$ cat src/rtl/shift_seq_if.sv
// Byte handshake plus the command bus that feeds the downstream 8-bit shift register.
interface shift_seq_if;
    logic       in_valid;
    logic [7:0] in_data;
    logic       in_ready;
    logic       sh_en;
    logic [2:0] sh_ctrl;
    logic [7:0] sh_din;
    logic       busy;
    logic       done;

    modport master (
        output in_valid, in_data,
        input  in_ready, sh_en, sh_ctrl, sh_din, busy, done
    );

    modport slave (
        input  in_valid, in_data,
        output in_ready, sh_en, sh_ctrl, sh_din, busy, done
    );
endinterface

$ cat src/rtl/shift_seq.sv
// Turns one accepted byte into a load command followed by NSHIFT right-shift
// commands spaced DIV cycles apart, then pulses done and returns to idle.
module shift_seq #(
    parameter int unsigned DIV    = 4,
    parameter int unsigned NSHIFT = 8
) (
    input  logic        clk,
    input  logic        rst,
    shift_seq_if.slave  bus
);
    localparam logic [7:0] DIV_RELOAD  = 8'(DIV - 1);
    localparam logic [7:0] NSHIFT_LAST = 8'(NSHIFT);
    localparam bit         DIV_ONE     = (DIV == 1);

    localparam logic [2:0] CMD_NOP   = 3'b000;
    localparam logic [2:0] CMD_LOAD  = 3'b001;
    localparam logic [2:0] CMD_SHIFT = 3'b010;

    typedef enum logic [2:0] {
        S_IDLE,
        S_LOAD,
        S_WAIT,
        S_SHIFT,
        S_DONE
    } state_e;

    state_e     state_q, state_d;
    logic [7:0] div_cnt_q, div_cnt_d;
    logic [7:0] shift_cnt_q, shift_cnt_d;
    logic [7:0] din_q, din_d;
    logic       en_q, en_d;
    logic [2:0] ctrl_q, ctrl_d;
    logic       busy_q, busy_d;
    logic       done_q, done_d;
    logic       accept;

    assign bus.in_ready = (state_q == S_IDLE) && !rst;
    assign accept       = bus.in_valid && bus.in_ready;

    always_comb begin
        state_d     = state_q;
        div_cnt_d   = div_cnt_q;
        shift_cnt_d = shift_cnt_q;
        din_d       = din_q;

        unique case (state_q)
            S_IDLE: begin
                if (accept) begin
                    state_d = S_LOAD;
                    din_d   = bus.in_data;
                end
            end
            S_LOAD: begin
                if (DIV_ONE) begin
                    state_d = S_SHIFT;
                end else begin
                    state_d   = S_WAIT;
                    div_cnt_d = DIV_RELOAD;
                end
            end
            S_WAIT: begin
                if (div_cnt_q <= 8'd1) begin
                    state_d = S_SHIFT;
                end else begin
                    div_cnt_d = div_cnt_q - 8'd1;
                end
            end
            S_SHIFT: begin
                shift_cnt_d = shift_cnt_q + 8'd1;
                if (shift_cnt_d == NSHIFT_LAST) begin
                    state_d = S_DONE;
                end else if (DIV_ONE) begin
                    state_d = S_SHIFT;
                end else begin
                    state_d   = S_WAIT;
                    div_cnt_d = DIV_RELOAD;
                end
            end
            S_DONE: begin
                state_d     = S_IDLE;
                div_cnt_d   = '0;
                shift_cnt_d = '0;
            end
            default: begin
                state_d = S_IDLE;
            end
        endcase

        // Outputs are decoded from the next state so they register alongside it.
        en_d   = (state_d == S_LOAD) || (state_d == S_SHIFT);
        ctrl_d = (state_d == S_LOAD)  ? CMD_LOAD  :
                 (state_d == S_SHIFT) ? CMD_SHIFT : CMD_NOP;
        busy_d = (state_d != S_IDLE);
        done_d = (state_d == S_DONE);
    end

    always_ff @(posedge clk) begin
        if (rst) begin
            state_q     <= S_IDLE;
            div_cnt_q   <= '0;
            shift_cnt_q <= '0;
            din_q       <= '0;
            en_q        <= 1'b0;
            ctrl_q      <= CMD_NOP;
            busy_q      <= 1'b0;
            done_q      <= 1'b0;
        end else begin
            state_q     <= state_d;
            div_cnt_q   <= div_cnt_d;
            shift_cnt_q <= shift_cnt_d;
            din_q       <= din_d;
            en_q        <= en_d;
            ctrl_q      <= ctrl_d;
            busy_q      <= busy_d;
            done_q      <= done_d;
        end
    end

    assign bus.sh_en   = en_q;
    assign bus.sh_ctrl = ctrl_q;
    assign bus.sh_din  = din_q;
    assign bus.busy    = busy_q;
    assign bus.done    = done_q;
endmodule

$ cat src/flat_wrapper.sv
// flat-port wrapper written by rule: the top's interface ports become plain ports
module shift_seq_flat 
#(
    parameter int unsigned DIV    = 4,
    parameter int unsigned NSHIFT = 8
)
  (clk, rst, bus_in_valid, bus_in_data, bus_in_ready, bus_sh_en, bus_sh_ctrl, bus_sh_din, bus_busy, bus_done);
  shift_seq_if bus_i ();
  input  logic clk;
  input  logic rst;
  input wire logic [$bits(bus_i.in_valid)-1:0] bus_in_valid;
  input wire logic [$bits(bus_i.in_data)-1:0] bus_in_data;
  output wire logic [$bits(bus_i.in_ready)-1:0] bus_in_ready;
  output wire logic [$bits(bus_i.sh_en)-1:0] bus_sh_en;
  output wire logic [$bits(bus_i.sh_ctrl)-1:0] bus_sh_ctrl;
  output wire logic [$bits(bus_i.sh_din)-1:0] bus_sh_din;
  output wire logic [$bits(bus_i.busy)-1:0] bus_busy;
  output wire logic [$bits(bus_i.done)-1:0] bus_done;
  assign bus_i.in_valid = bus_in_valid;
  assign bus_i.in_data = bus_in_data;
  assign bus_in_ready = bus_i.in_ready;
  assign bus_sh_en = bus_i.sh_en;
  assign bus_sh_ctrl = bus_i.sh_ctrl;
  assign bus_sh_din = bus_i.sh_din;
  assign bus_busy = bus_i.busy;
  assign bus_done = bus_i.done;
  shift_seq #(.DIV(DIV), .NSHIFT(NSHIFT)) u_core (.clk(clk), .rst(rst), .bus(bus_i));
endmodule
$ cat config.mk
export PLATFORM = asap7
export DESIGN_NAME = shift_seq_flat
export DESIGN_NICKNAME = d
export VERILOG_FILES = /design/src/rtl/shift_seq_if.sv /design/src/rtl/shift_seq.sv /design/src/flat_wrapper.sv
export SDC_FILE = /design/constraint.sdc
export NUM_CORES = 1
export LEC_CHECK = 0
export ABC_AREA = 0
export BUFFER_PORTS_ARGS = -buffer_cell BUFx3_ASAP7_75t_R
export CORE_UTILIZATION = 40
export CORNER = BC
export DETAILED_ROUTE_END_ITERATION = 10
export HOLD_SLACK_MARGIN = 2.0
export PLACE_DENSITY = 0.61
export SETUP_SLACK_MARGIN = 30.0
export SYNTH_ARGS = -nofsm -noshare
export SYNTH_HDL_FRONTEND = slang
export SYNTH_SLANG_ARGS = --single-unit
$ cat constraint.sdc
# times in ps, capacitances in fF
create_clock -name clk -period 240 [get_ports clk]
set_clock_uncertainty 15 [all_clocks]
set_input_delay 72 -clock clk [delete_from_list [all_inputs] [get_ports clk]]
set_output_delay 72 -clock clk [all_outputs]
set_load 2 [all_outputs]
# Word level (Yosys, flattened, before mapping)
# Index checks and enable logic that the tools add are counted.
[word_totals]
latch_bits = 0
romBits = 0
inputBits = 11
word_cells = 43
n_memories = 0
ram_bits = 0
out_inout_bits = 15
ff_bits = 32
[op_classes]
n_reduce_logical = 11
shifts = 0
mul = 0
n_mux = 10
div = 0
eq_ne = 10
bitwise = 0
n_lt_le_gt_ge = 1
addsub = 2
[ops]
columns = ["operator", "count"]
rows = [
  ["$pmux W8 S4", 1],
  ["$mux W8", 2],
  ["$pmux W8 S2", 1],
  ["$pmux W3 S4", 1],
  ["$eq A3 B2 Y1 const B", 3],
  ["$mux W3", 3],
  ["$add A8 B1 Y8 const B", 1],
  ["$eq A8 B4 Y1 const B", 1],
  ["$le A8 B1 Y1 const B", 1],
  ["$sub A8 B1 Y8 const B", 1],
  ["$eq A3 B1 Y1 const B", 2],
  ["$eq A3 B3 Y1 const B", 2],
  ["$ne A2 B2 Y1 const B", 2],
  ["$reduce_bool A4 Y1", 1],
  ["$logic_not A3 Y1", 1],
  ["$reduce_and A3 Y1", 1],
  ["$reduce_bool A3 Y1", 1],
  ["$logic_and A1 B1 Y1", 2],
  ["$mux W2", 1],
  ["$reduce_and A2 Y1", 1],
  ["$reduce_bool A2 Y1", 1],
  ["$reduce_or A2 Y1", 1],
  ["$logic_not A1 Y1", 1],
  ["$logic_or A1 B1 Y1", 1],
  ["$mux W1", 1],
]

# Longest topological paths before layout
# Gate-level depths: netlist of the first run.
[logic_depth]
ltp_word = 8
depth_mapped = 7

# Worst setup path before layout of the first run
# No wires, ideal clock.
[synth_timing]
path_kind = "input -> output"
from = "input rst"
to = "output bus_in_ready"
arrival_ps = 134.9
t_required_ps = 153.0
setup_slack_ps = 18.1
stages = 3
cell_sequence = "INVx1 BUFx2 AND4x1"
[synth_via]
elab_chain_cells = 2
[synth_rtl]
columns = ["element", "line", "text"]
rows = [
  ["from (decl)", "flat_wrapper.sv:10", "input logic rst;"],
  ["$logic_not A1 Y1", "shift_seq.sv:37", "assign bus.in_ready = (state_q == S_IDLE) && !rst;"],
  ["$logic_and A1 B1 Y1", "shift_seq.sv:37", ""],
  ["to (decl)", "flat_wrapper.sv:13", "output wire logic [$bits(bus_i.in_ready)-1:0] bus_in_ready;"],
]
# Every way passes these cells.

# Worst setup path after layout of the first run
[layout_timing]
from = "register u_core.state_q[2]"
to = "output bus_in_ready"
[layout_via]
elab_chain_cells = 2
[layout_rtl]
columns = ["element", "line", "text"]
rows = [
  ["from (decl)", "shift_seq.sv:27", "state_e state_q, state_d;"],
  ["from (signal assigned)", "shift_seq.sv:108", "state_q <= state_d;"],
  ["$logic_not A3 Y1", "shift_seq.sv:37", ""],
  ["$logic_and A1 B1 Y1", "shift_seq.sv:37", ""],
]
# Every way passes these cells.

==> results of run 1 <==
==> cell type report <==
type,count,area [um^2],area share [%]
clock buffer,7,0.510,1.80
multi-input combinational,113,11.7,41.2
timing repair buffer,47,4.23,14.9
inverter,33,1.50,5.30
sequential,30,8.79,31.0
tap,54,1.57,5.56
tie,1,0.0437,0.154
==> synth_stat cells <==
library cell / instances
AO221x2: 1
AND4x2: 3
NOR3x2: 1
AO221x1: 1
AND3x1: 7
AOI21x1: 5
BUFx6f: 3
OR3x4: 2
DFFHQNx1: 30
AOI211x1: 1
OR4x1: 3
XOR2x2: 1
AND4x1: 3
INVx2: 1
OAI21x1: 5
AO32x2: 1
AO211x2: 1
TIELOx1: 1
OR3x1: 11
AND2x2: 5
AO21x1: 16
NAND3x1: 1
NOR2x1: 7
AND5x1: 1
OA21x2: 12
BUFx2: 8
OA211x2: 7
INVx1: 32
BUFx3: 3
XNOR2x2: 1
OR2x2: 2
NAND2x1: 15
==> registers in the layout, summed over array words and instances (netlist names) <==
name and flops:
u_core.bus.busy 1, u_core.state_q 3, u_core.bus.sh_din 8, u_core.shift_cnt_q 8, u_core.div_cnt_q 8, u_core.bus.sh_ctrl 2
==> power groups by stage <==
stage                     logic (uW)  clock network [uW]  registers [uW]
after floorplan                  112                   0             223
after global placement           128                   0             228
after detailed placement         129                   0             228
after CTS                        137                 102             220
after global routing             150                 109             221
final                            145                 100             220
==> timing repair <==
action | CTS | global route
endpoints found under the setup margin | 3 | 6
gates resized for setup | 3 | 3
pin swaps | 2 | 2
setup buffers | 7 | 5
endpoints found under the hold margin | 0 | 0
==> logic make-up after synthesis <==
logic type	after synthesis	synth area share, %
other	1	0.188
AO/OA/AOI/OAI	50	23.5
buffers and inverters	47	11.8
XOR/XNOR	2	1.38
flip-flops	30	37.7
AND/OR/NAND/NOR	61	25.4
==> cells in the final DEF (no fill, tap or decap), types with 7 or more instances in the layout <==
master     n
BUFx3     45
INVx1     30
DFFHQNx1  27
AO21x1    16
NAND2x1   15
OA21x2    12
OR3x1     11
AND3x1     7
NOR2x1     7
OA211x2    7
BUFx2      7
==> layer usage <==
metal / share of wire [%] / vias up / track usage (%) / wire [um]
M7: 0 / - / 0 / 0
M6: 0 / 0 / 0 / 0
M5: 2.1 / 0 / 1.72 / 9
M4: 7.6 / 11 / 3.24 / 33
M3: 49 / 68 / 12.5 / 214
M2: 41 / 914 / 12.2 / 176
M1: - / 709 / - / -
==> worst max-delay path: stages, from the launching register on <==
cell and delay [ps]:
DFFHQNx1 43, BUFx3 17, AND4x1 22, BUFx3 14
==> worst max-delay path by stage <==
stage                                     start                    to  slack, ps
final                         u_core.state_q[2]          bus_in_ready         21
after global routing          u_core.state_q[2]          bus_in_ready         17
after CTS                     u_core.state_q[2]          bus_in_ready         22
after detailed placement                    rst  u_core.bus.sh_din[2]         27
after global placement    u_core.shift_cnt_q[2]   u_core.div_cnt_q[6]         28
after floorplan                             rst          bus_in_ready         30
==> through the flow <==
stage	cell area [um^2]	instances	hold WS [ps]	utilization, %	power [uW]
after floorplan	23.2	191	28.2	-	335
after detailed placement	26.6	266	30.7	48.2	357
after CTS	27.8	280	30.1	50.4	460
final	28.3	285	31.0	51.4	465
after global placement	26.6	266	30.3	48.2	355
after global routing	28.3	285	28.2	51.4	479
==> results.toml, run 1 <==
[placement]
pre_cts_ws_ps = 27.2
dp_hpwl_um = 312
gp_congestion = 0.534
numPortBuffers = 24

[timing]
worst_slack_ps = 21.0
finalSetupViolations = 0
timing_hold_violations_final = 0
grt_setup_unrepaired = "true"
slew_headroom_pct = 83.6
clock.fmax_mhz = 4570
fin_tns_setup_ps = 0
drv_slew = 0
period_share_pct = 91.2
tightest_slew_ps = 52.6
min_period_ps = 219

[logic_synthesis]
synth.area.top_cells = "DFFHQNx1 (38%), AO21x1 (6.0%), INVx1 (6.0%)"
synthDistinctLibCells = 32
netlist_area_um2 = 23.2
yosys.area.top_type = "DFFHQNx1"
synth_area_per_cell_um2 = 0.122
yosysWarnings = 1
syn_inst = 191
ys_seq_area_share_pct = 37.7
synth.ff_latch_count = 30
yosys.area.top_type_share_pct = 37.7
synth_nets = 202

[detailed_routing]
drtAntennaViolNets = 0
drt_iter0_drc = 40
via_count = 1702
via_per_inst = 5.97
wl_per_cell_um = 1.52
wl_um = 433
drcViolationCount = 0
dr.pass1.iters = 3

[clock_tree]
cts_tree = "done"
clk_pin_slew_worst_paths_ps = 20
htreeDepth = 2
clk_latency_ps = 36
ctsLongestPathBuffers = 2
cts_made_buffers = 5
ctsHoldBuffers = 0
numClockSinks = 30
cts_root_buf = "BUFx2"

[worst_setup_path]
cp-start-kind = "flip-flop"
worstReg2RegStart = "u_core.shift_cnt_q[2]"
critPathKind = "flip-flop to primary output"
endpoint_kind = "primary output"
required_ps = 153
r2r-end = "u_core.div_cnt_q[0]"
r2r_slack_ps = 36
reg2reg_depth = 6
cp_max_fo = 2
cp.arrival_ps = 132

[power_and_ir_drop]
p_leak_uw = 0.0195
pwr-share-clk_pct = 21.5
p_int_uw = 323
p_switching_uw = 142
pwr-share-seq_pct = 47.3
combPwrFrac_pct = 31.1
vdd_drop_max_mv = 3.00
sw_frac_of_total_pct = 30.5
power_density_nw_per_um2 = 16400

[floorplan]
start_util_pct = 42.1
die_y_um = 9.62
rows = 27
die_area_um2 = 92.5
ioPinCount = 26
core_area_um2 = 55.1
die_width_um = 9.62

[final_layout]
drive_above_1_share_pct = 42.0
nets = 242
areaGrowthSynthToFinish_pct = 22.0
nFillCells = 282
diodes = 0

[min_path]
hold_depth = 2
hold_end = "u_core.bus.sh_din[6]"
min_path_type = "primary input to flip-flop"
worst_hold_startpoint = "bus_in_data[6]"

[grt]
grt_use_total_pct = 6.10
grt_pass1_wl_um = 702
grt_max_degree = 16
first_global_vias = 1621
grt_overflow = 0

[outcome]
status = "completed"

[run]
cap_violations = 0
Note: power is estimated with default switching activity, not from simulation.
==> inputs of run 2 (changes only) <==
CORE_ASPECT_RATIO = 0.7   (was unset)
==> run 2 against run 1 <==
Combinational power is essentially flat. Wire length decreased by 1.8%. Largest cell class unchanged. Core utilization shrank 1.4 points. Clock power rose by 40%.
==> results.toml, run 2 (synthesis gave the netlist of run 1 again) <==
[clock_tree]
ctsLongestPathBuffers = 2
htreeDepth = 2
clk_pin_slew_worst_paths_ps = 22
clk_latency_ps = 37
numClockSinks = 30
cts_tree = "done"
cts_made_buffers = 5
cts_root_buf = "BUFx2"

[placement]
numPortBuffers = 24
dpl-instance-area_um2 = 26.5
dp_hpwl_um = 305
gp_congestion = 0.514

[timing]
period_share_pct = 91.3
slew_headroom_pct = 83.9
min_period_ps = 219
grt_setup_unrepaired = "true"
timing_hold_violations_final = 0
drv_slew = 0
clock.fmax_mhz = 4560
finalSetupViolations = 0
tightest_slew_ps = 51.5
fin_tns_setup_ps = 0
hold_ws_ps = 29.7

[min_path]
min_path_type = "primary input to flip-flop"

[floorplan]
start_util_pct = 41.2
die_width_um = 11.1
rows = 23
core_area_um2 = 56.3
die_y_um = 8.37
ioPinCount = 26
die_area_um2 = 93.0

[final_layout]
post-route-util_pct = 50.0
nets = 238
final_area_um2 = 28.2
drive_above_1_share_pct = 41.7
areaGrowthSynthToFinish_pct = 21.4
diodes = 0
nFillCells = 274
final_common_cell = "BUFx3"
mostFrequentLayoutCells = "BUFx3 (39), INVx1 (31), DFFHQNx1 (26)"

[worst_setup_path]
cp_cell_sequence = "BUFx6f -> AND4x1 -> BUFx3"
critPathSlowestCell = "DFFHQNx2"
cp-start-kind = "flip-flop"
slowest_delay_ps = 46
cp_max_fo = 2
required_ps = 153
endpoint_kind = "primary output"
critPathKind = "flip-flop to primary output"
cp.arrival_ps = 132

[grt]
grt_max_degree = 16
grt_use_total_pct = 5.84
first_global_vias = 1507
grt_pass1_wl_um = 689
grt_overflow = 0

[power_and_ir_drop]
vdd_drop_max_mv = 5.55
p_leak_uw = 0.0196
power_density_nw_per_um2 = 17800
power_uw = 501

[detailed_routing]
drtAntennaViolNets = 0
drt_iter0_drc = 26
drcViolationCount = 0
via_count = 1639
via_per_inst = 5.98
dr.pass1.iters = 3
wl_um = 425
wl_per_cell_um = 1.55

[outcome]
status = "completed"

[run]
cap_violations = 0
-- run 2: changes by cell type in the layout (fill, tap and decap cells not counted), sizes merged --
cell,previous run,this run
BUF,54,51
-- run 2: per-layer routing --
layer,routed length [um],GRT usage (%)
M6,0,0
M3,166,9.05
M2,204,15.3
M5,25,2.69
M4,30,1.82
M7,0,0
-- run 2: path summary, 6_finish.rpt --
kind                               from                     to  slack [ps]  cells past startpoint
setup reg to reg  u_core.shift_cnt_q[2]    u_core.div_cnt_q[4]          35                      6
setup / recovery      u_core.state_q[1]           bus_in_ready          21                      3
hold / removal           bus_in_data[3]   u_core.bus.sh_din[3]          30                      2
hold reg to reg   u_core.shift_cnt_q[5]  u_core.shift_cnt_q[5]          31                      1
-- run 2: power by group --
part           internal (uW)  switching, uW  total [uW]
clock                   71.2           69.0         140
combinational           73.3           68.7         142
sequential               209           10.2         219
total                    353            148         501
-- run 2: area by class of cell --
cell class	instances	area, um^2	area share [%]
Clock buffer	8	0.787	2.79
Inverter	33	1.47	5.23
Multi-Input combinational cell	113	11.7	41.6
Sequential cell	30	8.81	31.2
Tap cell	46	1.34	4.76
Tie cell	1	0.0437	0.155
Timing Repair Buffer	43	3.99	14.2
-- run 2: critical path, delay by kind of cell (launching register included) --
kind                   cells  cell delay, ps
buffers and inverters      2              28
flip-flops                 1              46
AND/OR/NAND/NOR            1              21
-- run 2: repair_timing --
| action | CTS | global route |
|---|---|---|
| gates cloned | 0 | 0 |
| hold buffers | 0 | 0 |
| gates resized for setup | 6 | 2 |
| setup buffers | 5 | 2 |
| setup endpoints to repair | 3 | 8 |
| pin swaps | 1 | 3 |
-- run 2: stage by stage --
stage                     std cells  setup WS, ps
after floorplan                 191          30.5
after global placement          259          27.5
after detailed placement        259          27.0
after CTS                       272          19.6
after global routing            274          17.6
final                           274          20.9
==> inputs of run 3 (changes only) <==
SETUP_SLACK_MARGIN = 15.0   (was 30.0)
SKIP_LAST_GASP = 1   (was unset)
==> run 3 against run 2 <==
Critical path type is now primary input to primary output. Combinational power shrank 6%. Total power shrank 8.1%. Clock power shrank 24%.
==> results.toml, run 3 (synthesis gave the netlist of run 1 again) <==
[outcome]
status = "completed"

[final_layout]
nets = 235
final_area_um2 = 27.5
area.sequential_um2 = 8.79
diodes = 0
nFillCells = 307
drive_above_1_share_pct = 39.3
areaGrowthSynthToFinish_pct = 18.4
multiInputGateArea_um2 = 11.7
post-route-util_pct = 48.8
mostFrequentLayoutCells = "BUFx3 (38), INVx1 (32), DFFHQNx1 (27)"
final_common_cell = "BUFx3"

[placement]
gp_congestion = 0.512
dp_hpwl_um = 292
dpl-instance-area_um2 = 26.3
pre_cts_ws_ps = 18.4
numPortBuffers = 24

[clock_tree]
ctsLongestPathBuffers = 2
cts_root_buf = "BUFx2"
numClockSinks = 30
clk_pin_slew_worst_paths_ps = 22
cts_made_buffers = 5
htreeDepth = 2
cts_tree = "done"
clk_latency_ps = 37
ctsHoldBuffers = 0

[worst_setup_path]
cp.arrival_ps = 135
r2r_slack_ps = 23
cp-start-kind = "primary input"
cp_max_fo = 4
worstReg2RegStart = "u_core.shift_cnt_q[2]"
r2r-end = "u_core.div_cnt_q[6]"
critPathKind = "primary input to primary output"
required_ps = 153
reg2reg_depth = 5
endpoint_kind = "primary output"

[grt]
grt_overflow = 0
grt_use_total_pct = 5.76
first_global_vias = 1550
grt_pass1_wl_um = 685
grt_max_degree = 21

[power_and_ir_drop]
combPwrFrac_pct = 29.0
p_switching_uw = 144
p_int_uw = 317
p_leak_uw = 0.0186
power_density_nw_per_um2 = 16800
pwr-share-clk_pct = 23.3
sw_frac_of_total_pct = 31.2
power_uw = 461
vdd_drop_max_mv = 4.43
pwr-share-seq_pct = 47.7

[min_path]
min_path_type = "primary input to flip-flop"
hold_end = "u_core.bus.sh_din[2]"
hold_depth = 2
worst_hold_startpoint = "bus_in_data[2]"

[detailed_routing]
wl_per_cell_um = 1.50
drtAntennaViolNets = 0
drt_iter0_drc = 33
via_count = 1635
wl_um = 406
drcViolationCount = 0
dr.pass1.iters = 4
via_per_inst = 6.06

[timing]
slew_headroom_pct = 83.5
clock.fmax_mhz = 4510
fin_tns_setup_ps = 0
min_period_ps = 222
timing_hold_violations_final = 0
tightest_slew_ps = 52.8
finalSetupViolations = 0
worst_slack_ps = 18.2
period_share_pct = 92.4
drv_slew = 0
grt_setup_unrepaired = "false"

[floorplan]
rows = 23
core_area_um2 = 56.3
die_width_um = 11.1
ioPinCount = 26
die_y_um = 8.37
die_area_um2 = 93.0
start_util_pct = 41.2

[run]
cap_violations = 0
## run 3: power groups by stage
stage | registers (uW) | clock network [uW] | logic (uW)
3_5_place_dp | 229 | 0 | 128
3_3_place_gp | 229 | 0 | 128
2_1_floorplan | 223 | 0 | 112
4_1_cts | 221 | 109 | 130
6_report | 220 | 107 | 134
5_1_grt | 221 | 115 | 140
## run 3: critical path: stages
cell	delay, ps
BUFx3	11
INVx1	13
AND4x1	24
BUFx3	14
## run 3: timing repair
item	CTS	global route
gates resized for setup	3	2
setup buffers	3	3
setup endpoints to repair	1	1
pin swaps	0	0
## run 3: area by class of cell
type | count | share of cell area (%)
multi-input combinational | 113 | 42.5
sequential | 30 | 32.0
timing repair buffer | 40 | 13.2
inverter | 33 | 5.31
tap | 46 | 4.88
clock buffer | 6 | 1.75
clock inverter | 1 | 0.265
tie | 1 | 0.159
## run 3: worst max-delay path by stage
stage              endpoint  slack, ps               from  cells after the start
2_1_floorplan  bus_in_ready         18                rst                      3
3_3_place_gp   bus_in_ready         19                rst                      4
3_5_place_dp   bus_in_ready         18                rst                      4
4_1_cts        bus_in_ready         17  u_core.state_q[1]                      3
5_1_grt        bus_in_ready         16  u_core.state_q[1]                      3
6_report       bus_in_ready         18                rst                      4
## run 3: metal layers
metal  global-route usage (%)  wire, um
M2                       14.5       192
M3                       9.05       161
M4                       3.30        43
M5                       1.65         9
M6                          0         0
M7                          0         0
## run 3: per-stage QoR
step | instances | hold slack [ps]
after floorplan | 191 | 28.2
after global placement | 257 | 31.1
after detailed placement | 257 | 30.9
after CTS | 267 | 29.4
after global routing | 270 | 27.3
final | 270 | 29.9
